**config.mk**
```make
export PLATFORM = ihp-sg13g2
export DESIGN_NAME = user_counter_array
export DESIGN_NICKNAME = d
export VERILOG_FILES = /design/src/rtl/user_counter_array.sv
export SDC_FILE = /design/constraint.sdc
export NUM_CORES = 1
export LEC_CHECK = 0
export ABC_CLOCK_PERIOD_IN_PS = 3200
export BUFFER_PORTS_ARGS = -buffer_cell sg13g2_buf_2
export CAP_MARGIN = 20
export CELL_PAD_IN_SITES_DETAIL_PLACEMENT = 1
export CELL_PAD_IN_SITES_GLOBAL_PLACEMENT = 1
export CORE_MARGIN = 24
export CORE_UTILIZATION = 39
export CTS_CLUSTER_SIZE = 7
export DETAILED_ROUTE_END_ITERATION = 10
export PLACE_DENSITY = 0.93
export SYNTH_ARGS = -nofsm -noshare
export SYNTH_HDL_FRONTEND = slang
export SYNTH_SLANG_ARGS = --single-unit
export TNS_END_PERCENT = 100
```
**constraint.sdc**
```tcl
create_clock -name wb_clk_i -period 3.2 [get_ports wb_clk_i]
set_input_delay 0 -clock wb_clk_i [delete_from_list [all_inputs] [get_ports wb_clk_i]]
set_output_delay 0 -clock wb_clk_i [all_outputs]
set_load 0.05 [all_outputs]
```
**src/rtl/user_counter_array.sv**
```systemverilog
// user_counter_array: Wishbone slave holding NUM_CH independent up/down
// counters with compare match, auto-reload, match IRQ and LA freeze.
//
// Ports:
//   wb_clk_i/wb_rst_i   clock, async active-high reset
//   wbs_*               Wishbone classic slave (1-cycle ack, ack gap)
//   la_data_in/la_oenb  bit 0 freezes all channels when driven high
//   la_data_out         ch0 COUNT at [CNT_W-1:0], match flags at [64+]
//   io_in/io_out/io_oeb ch0 COUNT on pads, always driven
//   irq                 irq[0] = registered OR of enabled match flags
//
// Register map per channel (adr[7:5] = ch, adr[4:2] = reg):
//   0 CTRL {down, irq_en, auto_reload, enable}  1 COUNT  2 COMPARE
//   3 STATUS {match, W1C}  4 PRESCALE
//
// Optional: define USER_COUNTER_PRESCALE_EN for per-channel prescalers.

module user_counter_array #(
  parameter int          NUM_CH   = 4,
  parameter int          CNT_W    = 16,
  parameter int          IO_BITS  = 16,
  parameter logic [31:0] BASE_ADR = 32'h3000_0000
) (
  input  logic               wb_clk_i,
  input  logic               wb_rst_i,
  input  logic               wbs_cyc_i,
  input  logic               wbs_stb_i,
  input  logic               wbs_we_i,
  input  logic [3:0]         wbs_sel_i,
  input  logic [31:0]        wbs_adr_i,
  input  logic [31:0]        wbs_dat_i,
  output logic               wbs_ack_o,
  output logic [31:0]        wbs_dat_o,
  input  logic [127:0]       la_data_in,
  input  logic [127:0]       la_oenb,
  output logic [127:0]       la_data_out,
  input  logic [IO_BITS-1:0] io_in,
  output logic [IO_BITS-1:0] io_out,
  output logic [IO_BITS-1:0] io_oeb,
  output logic [2:0]         irq
);

  localparam logic [2:0] R_CTRL  = 3'd0;
  localparam logic [2:0] R_COUNT = 3'd1;
  localparam logic [2:0] R_CMP   = 3'd2;
  localparam logic [2:0] R_STAT  = 3'd3;
  localparam logic [2:0] R_PRESC = 3'd4;

  localparam logic [3:0] NUM_L = 4'(NUM_CH);

  logic             hit;
  logic [2:0]       ch_sel;
  logic [2:0]       reg_sel;
  logic             ch_ok;
  logic             reg_ok;
  logic             ack_q;
  logic             irq_q;
  logic             wr_en;
  logic             freeze;
  logic [31:0]      bmask;
  logic [CNT_W-1:0] wmask;
  logic [CNT_W-1:0] wdat;
  logic [31:0]      rd_sel;

  logic [NUM_CH-1:0][31:0]      rd_ch;
  logic [NUM_CH-1:0][CNT_W-1:0] cnt_all;
  logic [NUM_CH-1:0]            match;
  logic [NUM_CH-1:0]            irq_src;

  logic [IO_BITS+CNT_W-1:0] cnt_ext;
  logic                     unused_ok;

  assign hit = wbs_cyc_i & wbs_stb_i &
               (wbs_adr_i[31:8] == BASE_ADR[31:8]);
  assign ch_sel  = wbs_adr_i[7:5];
  assign reg_sel = wbs_adr_i[4:2];
  assign ch_ok   = {1'b0, ch_sel} < NUM_L;
  assign reg_ok  = reg_sel <= R_PRESC;

  // Out-of-range accesses still ack, they just never write.
  assign wr_en = ack_q & hit & wbs_we_i & ch_ok & reg_ok;

  assign freeze = ~la_oenb[0] & la_data_in[0];

  assign bmask = {{8{wbs_sel_i[3]}}, {8{wbs_sel_i[2]}},
                  {8{wbs_sel_i[1]}}, {8{wbs_sel_i[0]}}};
  assign wmask = bmask[CNT_W-1:0];
  assign wdat  = wbs_dat_i[CNT_W-1:0];

  // Ack lands one cycle after the hit; the ~ack_q term forces a
  // low cycle between acks when a master holds stb.
  always_ff @(posedge wb_clk_i or posedge wb_rst_i) begin
    if (wb_rst_i) begin
      ack_q <= 1'b0;
      irq_q <= 1'b0;
    end else begin
      ack_q <= hit & ~ack_q;
      irq_q <= |irq_src;
    end
  end

  for (genvar i = 0; i < NUM_CH; i++) begin : g_ch
    logic [3:0]       ctrl_q;
    logic [CNT_W-1:0] cnt_q;
    logic [CNT_W-1:0] cmp_q;
    logic [CNT_W-1:0] ps_rd;
    logic             match_q;
    logic             sel_ch;
    logic             w_ctrl;
    logic             w_cnt;
    logic             w_cmp;
    logic             w_clr;
    logic             run;
    logic             tick;
    logic             step;
    logic             at_cmp;
    logic [31:0]      rd_v;

    assign sel_ch = wr_en & (ch_sel == 3'(i));
    assign w_ctrl = sel_ch & (reg_sel == R_CTRL);
    assign w_cnt  = sel_ch & (reg_sel == R_COUNT);
    assign w_cmp  = sel_ch & (reg_sel == R_CMP);
    assign w_clr  = sel_ch & (reg_sel == R_STAT) &
                    wbs_sel_i[0] & wbs_dat_i[0];

    assign run    = ctrl_q[0] & ~freeze;
    assign at_cmp = cnt_q == cmp_q;
    // A bus write to COUNT swallows the tick of that cycle.
    assign step   = tick & ~w_cnt;

`ifdef USER_COUNTER_PRESCALE_EN
    logic [CNT_W-1:0] ps_q;
    logic [CNT_W-1:0] pc_q;
    logic             w_ps;

    assign w_ps  = sel_ch & (reg_sel == R_PRESC);
    assign tick  = run & (pc_q == ps_q);
    assign ps_rd = ps_q;

    always_ff @(posedge wb_clk_i or posedge wb_rst_i) begin
      if (wb_rst_i) begin
        ps_q <= '0;
        pc_q <= '0;
      end else begin
        if (w_ps)
          ps_q <= (ps_q & ~wmask) | (wdat & wmask);
        if (w_ps | w_cnt)
          pc_q <= '0;
        else if (run)
          pc_q <= tick ? '0 : pc_q + CNT_W'(1);
      end
    end
`else
    assign tick  = run;
    assign ps_rd = '0;
`endif

    always_ff @(posedge wb_clk_i or posedge wb_rst_i) begin
      if (wb_rst_i) begin
        ctrl_q  <= '0;
        cnt_q   <= '0;
        cmp_q   <= '0;
        match_q <= 1'b0;
      end else begin
        if (w_ctrl)
          ctrl_q <= (ctrl_q & ~wmask[3:0]) |
                    (wdat[3:0] & wmask[3:0]);
        else if (step & at_cmp & ~ctrl_q[1])
          ctrl_q[0] <= 1'b0;

        if (w_cmp)
          cmp_q <= (cmp_q & ~wmask) | (wdat & wmask);

        if (w_cnt)
          cnt_q <= (cnt_q & ~wmask) | (wdat & wmask);
        else if (step) begin
          if (at_cmp) begin
            if (ctrl_q[1])
              cnt_q <= ctrl_q[3] ? '1 : '0;
          end else if (ctrl_q[3])
            cnt_q <= cnt_q - CNT_W'(1);
          else
            cnt_q <= cnt_q + CNT_W'(1);
        end

        // Set beats a coincident W1C.
        if (step & at_cmp)
          match_q <= 1'b1;
        else if (w_clr)
          match_q <= 1'b0;
      end
    end

    always_comb begin
      rd_v = '0;
      unique case (reg_sel)
        R_CTRL:  rd_v = 32'(ctrl_q);
        R_COUNT: rd_v = 32'(cnt_q);
        R_CMP:   rd_v = 32'(cmp_q);
        R_STAT:  rd_v = 32'(match_q);
        R_PRESC: rd_v = 32'(ps_rd);
        default: rd_v = '0;
      endcase
    end

    assign rd_ch[i]   = rd_v;
    assign cnt_all[i] = cnt_q;
    assign match[i]   = match_q;
    assign irq_src[i] = match_q & ctrl_q[2];
  end

  always_comb begin
    rd_sel = '0;
    for (int k = 0; k < NUM_CH; k++)
      if (ch_sel == 3'(k))
        rd_sel = rd_ch[k];
  end

  assign wbs_ack_o = ack_q;
  assign wbs_dat_o = (ack_q & hit & ch_ok) ? rd_sel : '0;

  assign irq = {2'b00, irq_q};

  always_comb begin
    la_data_out = '0;
    la_data_out[CNT_W-1:0]   = cnt_all[0];
    la_data_out[64 +: NUM_CH] = match;
  end

  assign cnt_ext = {{IO_BITS{1'b0}}, cnt_all[0]};
  assign io_out  = cnt_ext[IO_BITS-1:0];
  assign io_oeb  = '0;

  assign unused_ok = &{1'b0, io_in, la_data_in[127:1],
                       la_oenb[127:1], wbs_adr_i[1:0],
                       wbs_dat_i, bmask, cnt_all, cnt_ext};

endmodule

```
==> flow_summary.json, run 1 <==
{
  "status": "finished with violations",
  "violations": "fanout limit",
  "drt-initial-drc-count": 1218,
  "wl_per_cell_um": 40.2,
  "synth_area_um2": 22900,
  "post-route-util_pct": 43.4,
  "slowest_stage": "nand4_1",
  "crit_path_end_kind": "flip-flop",
  "via_per_inst": 7.33,
  "synth-simple-area-share_pct": 25.5,
  "synth_compound_gate_area_share_pct": 17.1,
  "synth_area_leader_cell": "dfrbpq_1",
  "globalRouteTotalUtil_pct": 11.3,
  "nFillCells": 4213,
  "gp_congestion": 0.597,
  "cts_resized": 0,
  "fin_hold_ws_ps": 28.2,
  "dr_wl_metal4_mm": 7.85,
  "power_density_nw_per_um2": 203,
  "maxSlewViolCount": 0,
  "h-tree-depth": 5,
  "hold_path.class": "input port to flip-flop",
  "crit_type": "flip-flop to flip-flop",
  "period_minus_slack_ps": 2430,
  "root_buffer": "buf_8",
  "slowest_delay_ps": 590,
  "crit_fanout": 8,
  "clkSinkCount": 150,
  "die_area_um2": 84300,
  "fin_skew_ps": 7.28,
  "synth_comb_area_leader": "simple AND/OR/NAND/NOR gates",
  "crit_top_cell": "o21ai_1",
  "synth_cells": 1734,
  "synth.distinct_cells": 37,
  "worstPathArrival_ps": 2660,
  "cts_tree": "done",
  "wl_metal2_mm": 33.8,
  "clock_latency_ps": 380,
  "fin_cells": 1872,
  "ant_nets": 0,
  "synth.most_common_cell": "buf_1",
  "r2r_cells": 7,
  "cts_setup_buffers": 0,
  "grt_pass1_vias": 13300,
  "switching_share_pct": 19.9,
  "grt_overflow": 0,
  "switchingPower_mw": 1.01,
  "cp_cell_sequence": "xor2_1, nor4_1, nand4_1, o21ai_1, mux2_1, a22oi_1, o21ai_1",
  "rsz0062_at_grt": "false",
  "ys_ff_latch": 150,
  "synth_flop_cell": "dfrbpq_1",
  "max_slew_margin_pct": 73.0,
  "avgSynthCellArea_um2": 13.2,
  "hpwlAfterDp_mm": 57.0,
  "worst_slew_pin_slew_ps": 676,
  "antenna-diode-count": 0,
  "multiInputGateArea_um2": 12300,
  "die_x_um": 290,
  "hold_viol": 0,
  "ys_top_cells_by_count": "buf_1 (243), o21ai_1 (160), dfrbpq_1 (150)",
  "yosys_warnings": 1,
  "grt_pass1_wl_mm": 109,
  "drv_cap": 0,
  "p_int_mw": 4.06,
  "clkTransAtPathRegs_ps": 30,
  "dr.pass1.iters": 7,
  "area_growth_pct": 9.13,
  "tns_ps": 0,
  "holdBufCountCts": 16,
  "fin_crit_sh_pct": 76.0,
  "taps": 0,
  "max_freq_ghz": 0.411,
  "core_area_um2": 57600,
  "drc": 0,
  "cp-start-kind": "flip-flop",
  "portBuffers": 108,
  "power_frac_clock_pct": 43.7,
  "finalSetupViolCount": 0,
  "layout.nets": 2209,
  "ys_seq_area_share_pct": 32.1,
  "cts_max_path_buffers": 3,
  "place_inst": 1797,
  "pin_count": 541,
  "regArea_um2": 7350,
  "start_util_pct": 39.8,
  "muxShareOfSynthArea_pct": 3.45,
  "ys_top_cells_by_area": "dfrbpq_1 (32%), buf_1 (7.7%), o21ai_1 (6.3%)",
  "p_leak_nw": 1950,
  "drive_gt1_share_pct": 10.2,
  "routed-wl-metal3_mm": 33.2,
  "drt_wl_total_mm": 75.2,
  "synthXorXnorAreaFrac_pct": 7.67,
  "vias": 13700,
  "min_path_cells": 5,
  "vdd_drop_max_mv": 4.06,
  "p_comb_share_pct": 6.7,
  "critPathRequiredTime_ps": 3430,
  "grt_max_degree": 17,
  "fp.dieH_um": 290,
  "synth_top_area_share_pct": 32.1,
  "power_frac_seq_pct": 49.6,
  "cts_made_buffers": 49,
  "rows": 63,
  "antenna_found_initial": 0,
  "drv_fanout": 1
}
==> critical path, delay by kind of cell (launching register included) <==
family | cells | cell delay [ps]
XOR/XNOR | 1 | 220
flip-flops | 1 | 290
AND/OR/NAND/NOR | 2 | 1040
AO/OA/AOI/OAI | 3 | 450
multiplexers | 1 | 270
==> path summary, 6_finish.rpt <==
kind / start / slack [ps] / end
setup / recovery: g_ch[2].cnt_q[1]$_DFFE_PP0P_ / 770 / g_ch[2].cnt_q[7]$_DFFE_PP0P_
hold / removal: wbs_adr_i[8] / 30 / wbs_ack_o$_DFF_PP0_
setup reg to reg: g_ch[2].cnt_q[1]$_DFFE_PP0P_ / 770 / g_ch[2].cnt_q[7]$_DFFE_PP0P_
hold reg to reg: wbs_ack_o$_DFF_PP0_ / 290 / wbs_ack_o$_DFF_PP0_
max in group asynchronous: wb_rst_i / 2190 / g_ch[0].ctrl_q[3]$_DFFE_PP0P_
min in group asynchronous: wb_rst_i / 50 / g_ch[3].cnt_q[6]$_DFFE_PP0P_
==> final cells by class <==
type / count / area share (%)
flip-flops and latches: 150 / 29.4
inverters: 68 / 1.48
clock buffers: 49 / 6.02
repair buffers: 279 / 9.47
tie cells: 142 / 4.12
clock inverters: 10 / 0.218
multi-input cells: 1174 / 49.3
==> power by group through the flow <==
stage          clock network [mW]  registers [mW]  logic [mW]
2_1_floorplan                   0            2.55       0.268
3_3_place_gp                    0            2.54       0.304
3_5_place_dp                    0            2.54       0.309
4_1_cts                      2.20            2.52       0.323
5_1_grt                      2.29            2.51       0.355
6_report                     2.22            2.52       0.339
==> cell families (layout without fill, tap and decap cells) <==
group	count (synthesis)	count (layout)
and+or+nand+nor	636	636
DFF	150	150
xor gates and xnor gates	121	121
AOI/OAI and AO/OA	380	380
muxes	37	37
buffers and inverters	409	406
other	1	142
==> cells in the final DEF, fill, tap and decap left out, types with 15 or more instances in the layout <==
| cell | n |
|---|---|
| nand3_1 | 56 |
| and2_1 | 45 |
| nor3_1 | 42 |
| mux2_1 | 31 |
| xor2_1 | 53 |
| tielo | 142 |
| o21ai_1 | 160 |
| nor4_1 | 38 |
| buf_1 | 154 |
| buf_16 | 16 |
| dlygate4sd3_1 | 16 |
| nor2_1 | 106 |
| or2_1 | 15 |
| buf_2 | 109 |
| a21o_1 | 17 |
| nand2b_1 | 44 |
| dfrbpq_1 | 150 |
| a221oi_1 | 44 |
| buf_8 | 33 |
| a22oi_1 | 100 |
| nand4_1 | 42 |
| inv_1 | 78 |
| xnor2_1 | 68 |
| nand2_1 | 148 |
| nor2b_1 | 23 |
| a21oi_1 | 59 |
==> sequential cells by signal, summed over array words and instances (netlist names) <==
signal	flops
wbs_ack_o	1
irq_q	1
g_ch.cmp_q	64
g_ch.cnt_q	48
g_ch.ctrl_q	16
io_out	16
g_ch.match_q	4
==> per-stage QoR <==
stage | worst slack [ps] | area, um2 | total power, mW
2_1_floorplan | 436 | 23900 | 2.82
3_3_place_gp | 1050 | 23200 | 2.84
3_5_place_dp | 965 | 23200 | 2.85
4_1_cts | 893 | 25000 | 5.04
5_1_grt | 699 | 25000 | 5.16
6_report | 769 | 25000 | 5.07
==> routing by layer <==
metal	track usage [%]	vias to the layer above	share of wire (%)
Metal1	-	6092	-
Metal2	26.9	6639	45
Metal3	17.5	961	44
Metal4	1.70	38	10
Metal5	0.101	-	0.48
Power figures use the tool's default switching activity.
==> run 2, diff against run 1 <==
Settings changed: ABC_CLOCK_PERIOD_IN_PS 3200 to 2550.
Clock period 3.2 ns to 2.55 ns, I/O delays scaled along.
==> flow_summary.json, run 2 (synthesis gave the netlist of run 1 again) <==
{
  "maxSlewViolCount": 0,
  "status": "finished with violations",
  "largest-register": "g_ch.cmp_q",
  "portBuffers": 108,
  "r2r-start": "g_ch[1].cnt_q[8]$_DFFE_PP0P_",
  "die_x_um": 290,
  "crit_path_end_kind": "flip-flop",
  "vias": 14200,
  "fin_cells": 1889,
  "crit_path_start": "wbs_adr_i[30]",
  "pin_count": 541,
  "total_power_mw": 6.40,
  "crit_fanout": 8,
  "clock_latency_ps": 380,
  "fp.dieH_um": 290,
  "place_inst": 1809,
  "ant_nets": 0,
  "final_cell_mix": "buf_1 (167), o21ai_1 (160), dfrbpq_1 (150)",
  "hpwlAfterDp_mm": 57.5,
  "post-route-util_pct": 43.7,
  "drv_cap": 0,
  "max_slew_margin_pct": 76.1,
  "drt_wl_total_mm": 78.0,
  "taps": 0,
  "grt_overflow": 0,
  "fin_crit_sh_pct": 91.0,
  "crit_type": "input port to flip-flop",
  "grt_pass1_wl_mm": 113,
  "grt_pass1_vias": 13500,
  "drv_fanout": 1,
  "die_area_um2": 84300,
  "cts_max_path_buffers": 3,
  "drive_gt1_share_pct": 10.1,
  "area_growth_pct": 9.87,
  "layout_setup_ws_ps": 228,
  "finalSetupViolCount": 0,
  "fin_area_um2": 25200,
  "vdd_drop_max_mv": 6.96,
  "drc": 0,
  "antenna_found_initial": 0,
  "p_leak_nw": 1940,
  "cp-start-kind": "input port",
  "power_density_nw_per_um2": 254,
  "dpl_cell_area_um2": 23300,
  "layout_commonest_cell": "buf_1",
  "antenna-diode-count": 0,
  "reg2reg_slack_ps": 410,
  "rsz0062_at_grt": "false",
  "max_freq_ghz": 0.431,
  "tns_ps": 0,
  "cts_made_buffers": 49,
  "fin_hold_ws_ps": 47.0,
  "clkSinkCount": 150,
  "start_util_pct": 39.8,
  "hold_path.class": "input port to flip-flop",
  "largestRegisters": "g_ch.cmp_q: 64 flops, g_ch.cnt_q: 48 flops",
  "via_per_inst": 7.49,
  "gp_congestion": 0.604,
  "violations": "fanout limit",
  "wl_per_cell_um": 41.3,
  "core_area_um2": 57600,
  "cts_resized": 0,
  "grt_max_degree": 17,
  "fin_skew_ps": 10.8,
  "layout.nets": 2226,
  "rows": 63,
  "clkTransAtPathRegs_ps": 30,
  "worstPathArrival_ps": 2560,
  "hp-start": "wbs_adr_i[3]",
  "h-tree-depth": 5,
  "hold_viol": 0,
  "largest_reg_flops": 64,
  "cts_setup_buffers": 0,
  "critPathRequiredTime_ps": 2790,
  "drt-initial-drc-count": 1582,
  "period_minus_slack_ps": 2320,
  "dr.pass1.iters": 5,
  "root_buffer": "buf_8",
  "worst_slew_pin_slew_ps": 598,
  "cts_tree": "done",
  "place_ws_ps": 504,
  "globalRouteTotalUtil_pct": 11.7
}
-- run 2: changes by cell type in the layout (fill, tap and decap cells not counted) --
| cell | before | now |
|---|---|---|
| buf_1 | 154 | 167 |
| inv_1 | 78 | 77 |
| dlygate4sd3_1 | 16 | 21 |
| buf_2 | 109 | 108 |
| inv_2 | 0 | 1 |
-- run 2: layer usage --
layer,global-route usage [%],wire (um),vias to the layer above
Metal1,-,-,6138
Metal2,28.8,35700,6884
Metal3,18.0,33900,1089
Metal4,1.38,8110,44
Metal5,0,298,-
-- run 2: cell type report --
cell class / instances / area, um2
Fill cell: 4225 / 32400
Multi-Input combinational cell: 1174 / 12300
Sequential cell: 150 / 7350
Timing Repair Buffer: 296 / 2530
Clock buffer: 49 / 1500
Tie cell: 142 / 1030
Inverter: 68 / 372
Clock inverter: 10 / 54.4
-- run 2: path summary, 6_finish.rpt --
path | endpoint | depth (start not counted)
min in group asynchronous | g_ch[3].cmp_q[6]$_DFFE_PP0P_ | 3
max | g_ch[3].cmp_q[9]$_DFFE_PP0P_ | 11
min | g_ch[0].ctrl_q[0]$_DFFE_PP0P_ | 4
min reg2reg | wbs_ack_o$_DFF_PP0_ | 1
max reg2reg | g_ch[1].cnt_q[15]$_DFFE_PP0P_ | 9
max in group asynchronous | g_ch[1].cmp_q[4]$_DFFE_PP0P_ | 6
-- run 2: what timing repair did --
action | 4_1_cts | 5_1_grt
setup endpoints to repair | 0 | 0
hold buffers | 21 | 0
endpoints found under the hold margin | 40 | 0
-- run 2: worst max-delay path: stages --
cell and delay, ps:
dlygate4sd3_1 360, buf_2 90, nor2_1 70, dlygate4sd3_1 380, nand4_1 210, nor4_2 380, and2_1 320, nand3_1 430
buf_1 210, nand2_1 70, o21ai_1 50
-- run 2: report_power, final --
part           internal (mW)  switching [mW]
sequential              3.16  0.000000000341
clock                   1.87           0.934
combinational         0.0700           0.363
total                   5.10            1.30
==> run 3, diff against run 2 <==
Settings changed: RECOVER_POWER set to 50.
==> flow_summary.json, run 3 (synthesis gave the netlist of run 1 again) <==
{
  "period_minus_slack_ps": 2310,
  "status": "finished with violations",
  "largest-register": "g_ch.cmp_q",
  "globalRouteTotalUtil_pct": 11.7,
  "core_area_um2": 57600,
  "cts_made_buffers": 49,
  "slowest_delay_ps": 380,
  "crit_type": "input port to flip-flop",
  "p_leak_nw": 1940,
  "grt_pass1_vias": 13500,
  "drt_wl_total_mm": 78.0,
  "antenna_found_initial": 0,
  "clkTransAtPathRegs_ps": 30,
  "cp-start-kind": "input port",
  "nFillCells": 4242,
  "critPathRequiredTime_ps": 2770,
  "taps": 0,
  "cts_tree": "done",
  "layout_commonest_cell": "buf_1",
  "violations": "fanout limit",
  "via_per_inst": 7.47,
  "largest_reg_flops": 64,
  "root_buffer": "buf_8",
  "rsz0062_at_grt": "false",
  "r2r_cells": 9,
  "hold_path.class": "input port to flip-flop",
  "cts_resized": 0,
  "vias": 14100,
  "start_util_pct": 39.8,
  "grt_pass1_wl_mm": 113,
  "drive_gt1_share_pct": 8.05,
  "gp_congestion": 0.604,
  "antenna-diode-count": 0,
  "largestRegisters": "g_ch.cmp_q: 64 flops, g_ch.cnt_q: 48 flops",
  "r2r-start": "g_ch[1].cnt_q[0]$_DFFE_PP0P_",
  "wl_per_cell_um": 41.3,
  "cts_setup_buffers": 0,
  "fin_hold_ws_ps": 47.8,
  "drc": 0,
  "clkSinkCount": 150,
  "final_cell_mix": "buf_1 (205), o21ai_1 (160), dfrbpq_1 (150)",
  "cts_max_path_buffers": 3,
  "h-tree-depth": 5,
  "min_path_cells": 4,
  "clock_latency_ps": 380,
  "worst_slew_pin_slew_ps": 603,
  "grt_overflow": 0,
  "crit_top_cell": "dlygate4sd3_1",
  "grt_max_degree": 17,
  "max_slew_margin_pct": 75.9,
  "max_freq_ghz": 0.432,
  "pin_count": 541,
  "die_x_um": 290,
  "drv_fanout": 1,
  "worstPathArrival_ps": 2540,
  "power_density_nw_per_um2": 255,
  "fp.dieH_um": 290,
  "cp_cell_sequence": "dlygate4sd3_1, buf_2, nor2_1, dlygate4sd3_1, nand4_1, nor4_2, and2_1, nand3_1, buf_1, o21ai_1",
  "hpwlAfterDp_mm": 57.5,
  "reg2reg_slack_ps": 320,
  "fin_crit_sh_pct": 90.8,
  "die_area_um2": 84300,
  "hold_viol": 0,
  "vdd_drop_max_mv": 6.92,
  "drv_cap": 0,
  "hp-start": "wbs_adr_i[5]",
  "fin_skew_ps": 9.50,
  "dr.pass1.iters": 5,
  "area_growth_pct": 9.56,
  "slowest_stage": "dlygate4sd3_1",
  "drt-initial-drc-count": 1472,
  "timing.rr.end": "g_ch[1].cnt_q[10]$_DFFE_PP0P_",
  "rows": 63,
  "tns_ps": 0,
  "hold_end": "g_ch[1].ctrl_q[0]$_DFFE_PP0P_",
  "crit_path_end_kind": "flip-flop",
  "crit_fanout": 8,
  "holdBufCountCts": 21,
  "crit_family": "simple AND/OR/NAND/NOR gates",
  "finalSetupViolCount": 0,
  "ant_nets": 0,
  "critPathBufInv": 4,
  "maxSlewViolCount": 0,
  "portBuffers": 108,
  "layout.nets": 2226
}
## run 3: cell count changes in the layout (fill, tap and decap cells not counted)
cell	previous run	this run
buf_1	167	205
buf_2	108	70
inv_1	77	78
inv_2	1	0
## run 3: report_power, final
group,switching [mW],internal [mW]
clock network,0.932,1.87
registers,0.000000000335,3.16
logic,0.363,0.0699
total,1.29,5.10
## run 3: worst max-delay path by stage
stage / from / endpoint / depth (start not counted)
3_5_place_dp: g_ch[1].cnt_q[0]$_DFFE_PP0P_ / g_ch[1].cnt_q[10]$_DFFE_PP0P_ / 9
2_1_floorplan: io_out[0]$_DFFE_PP0P_ / io_out[11]$_DFFE_PP0P_ / 9
3_3_place_gp: g_ch[1].cnt_q[0]$_DFFE_PP0P_ / g_ch[1].cnt_q[10]$_DFFE_PP0P_ / 9
6_report: wbs_adr_i[30] / g_ch[3].cmp_q[7]$_DFFE_PP0P_ / 10
4_1_cts: wbs_adr_i[30] / wbs_dat_o[1] / 10
5_1_grt: wbs_adr_i[30] / wbs_dat_o[2] / 10
## run 3: layout make-up
class | instances | area, um2 | area share [%]
inverters | 68 | 370 | 1.47
multi-input cells | 1174 | 12300 | 49.1
tie cells | 142 | 1030 | 4.11
clock inverters | 10 | 54.4 | 0.217
clock buffers | 49 | 1500 | 5.99
repair buffers | 296 | 2470 | 9.82
flip-flops and latches | 150 | 7350 | 29.3
## run 3: metal layers
layer | routed length, um | vias up | track usage (%)
Metal2 | 35700 | 6843 | 28.8
Metal5 | 206 | - | 0
Metal3 | 34000 | 1093 | 18.0
Metal4 | 8120 | 44 | 1.38
Metal1 | - | 6134 | -
## run 3: stage by stage
step	util, %	setup slack, ps	area, um2	instances	power (mW)
floorplan	-	907	23900	1875	3.53
global placement	40.4	614	23300	1809	3.57
detailed placement	40.4	504	23300	1809	3.57
CTS	43.7	330	25200	1889	6.34
global route	43.6	139	25100	1889	6.50
finish	43.6	235	25100	1889	6.40
## run 3: worst min-delay path: cells and delay by family
kind | cells | cell delay [ps]
and+or+nand+nor | 3 | 290
buffers and inverters | 1 | 100
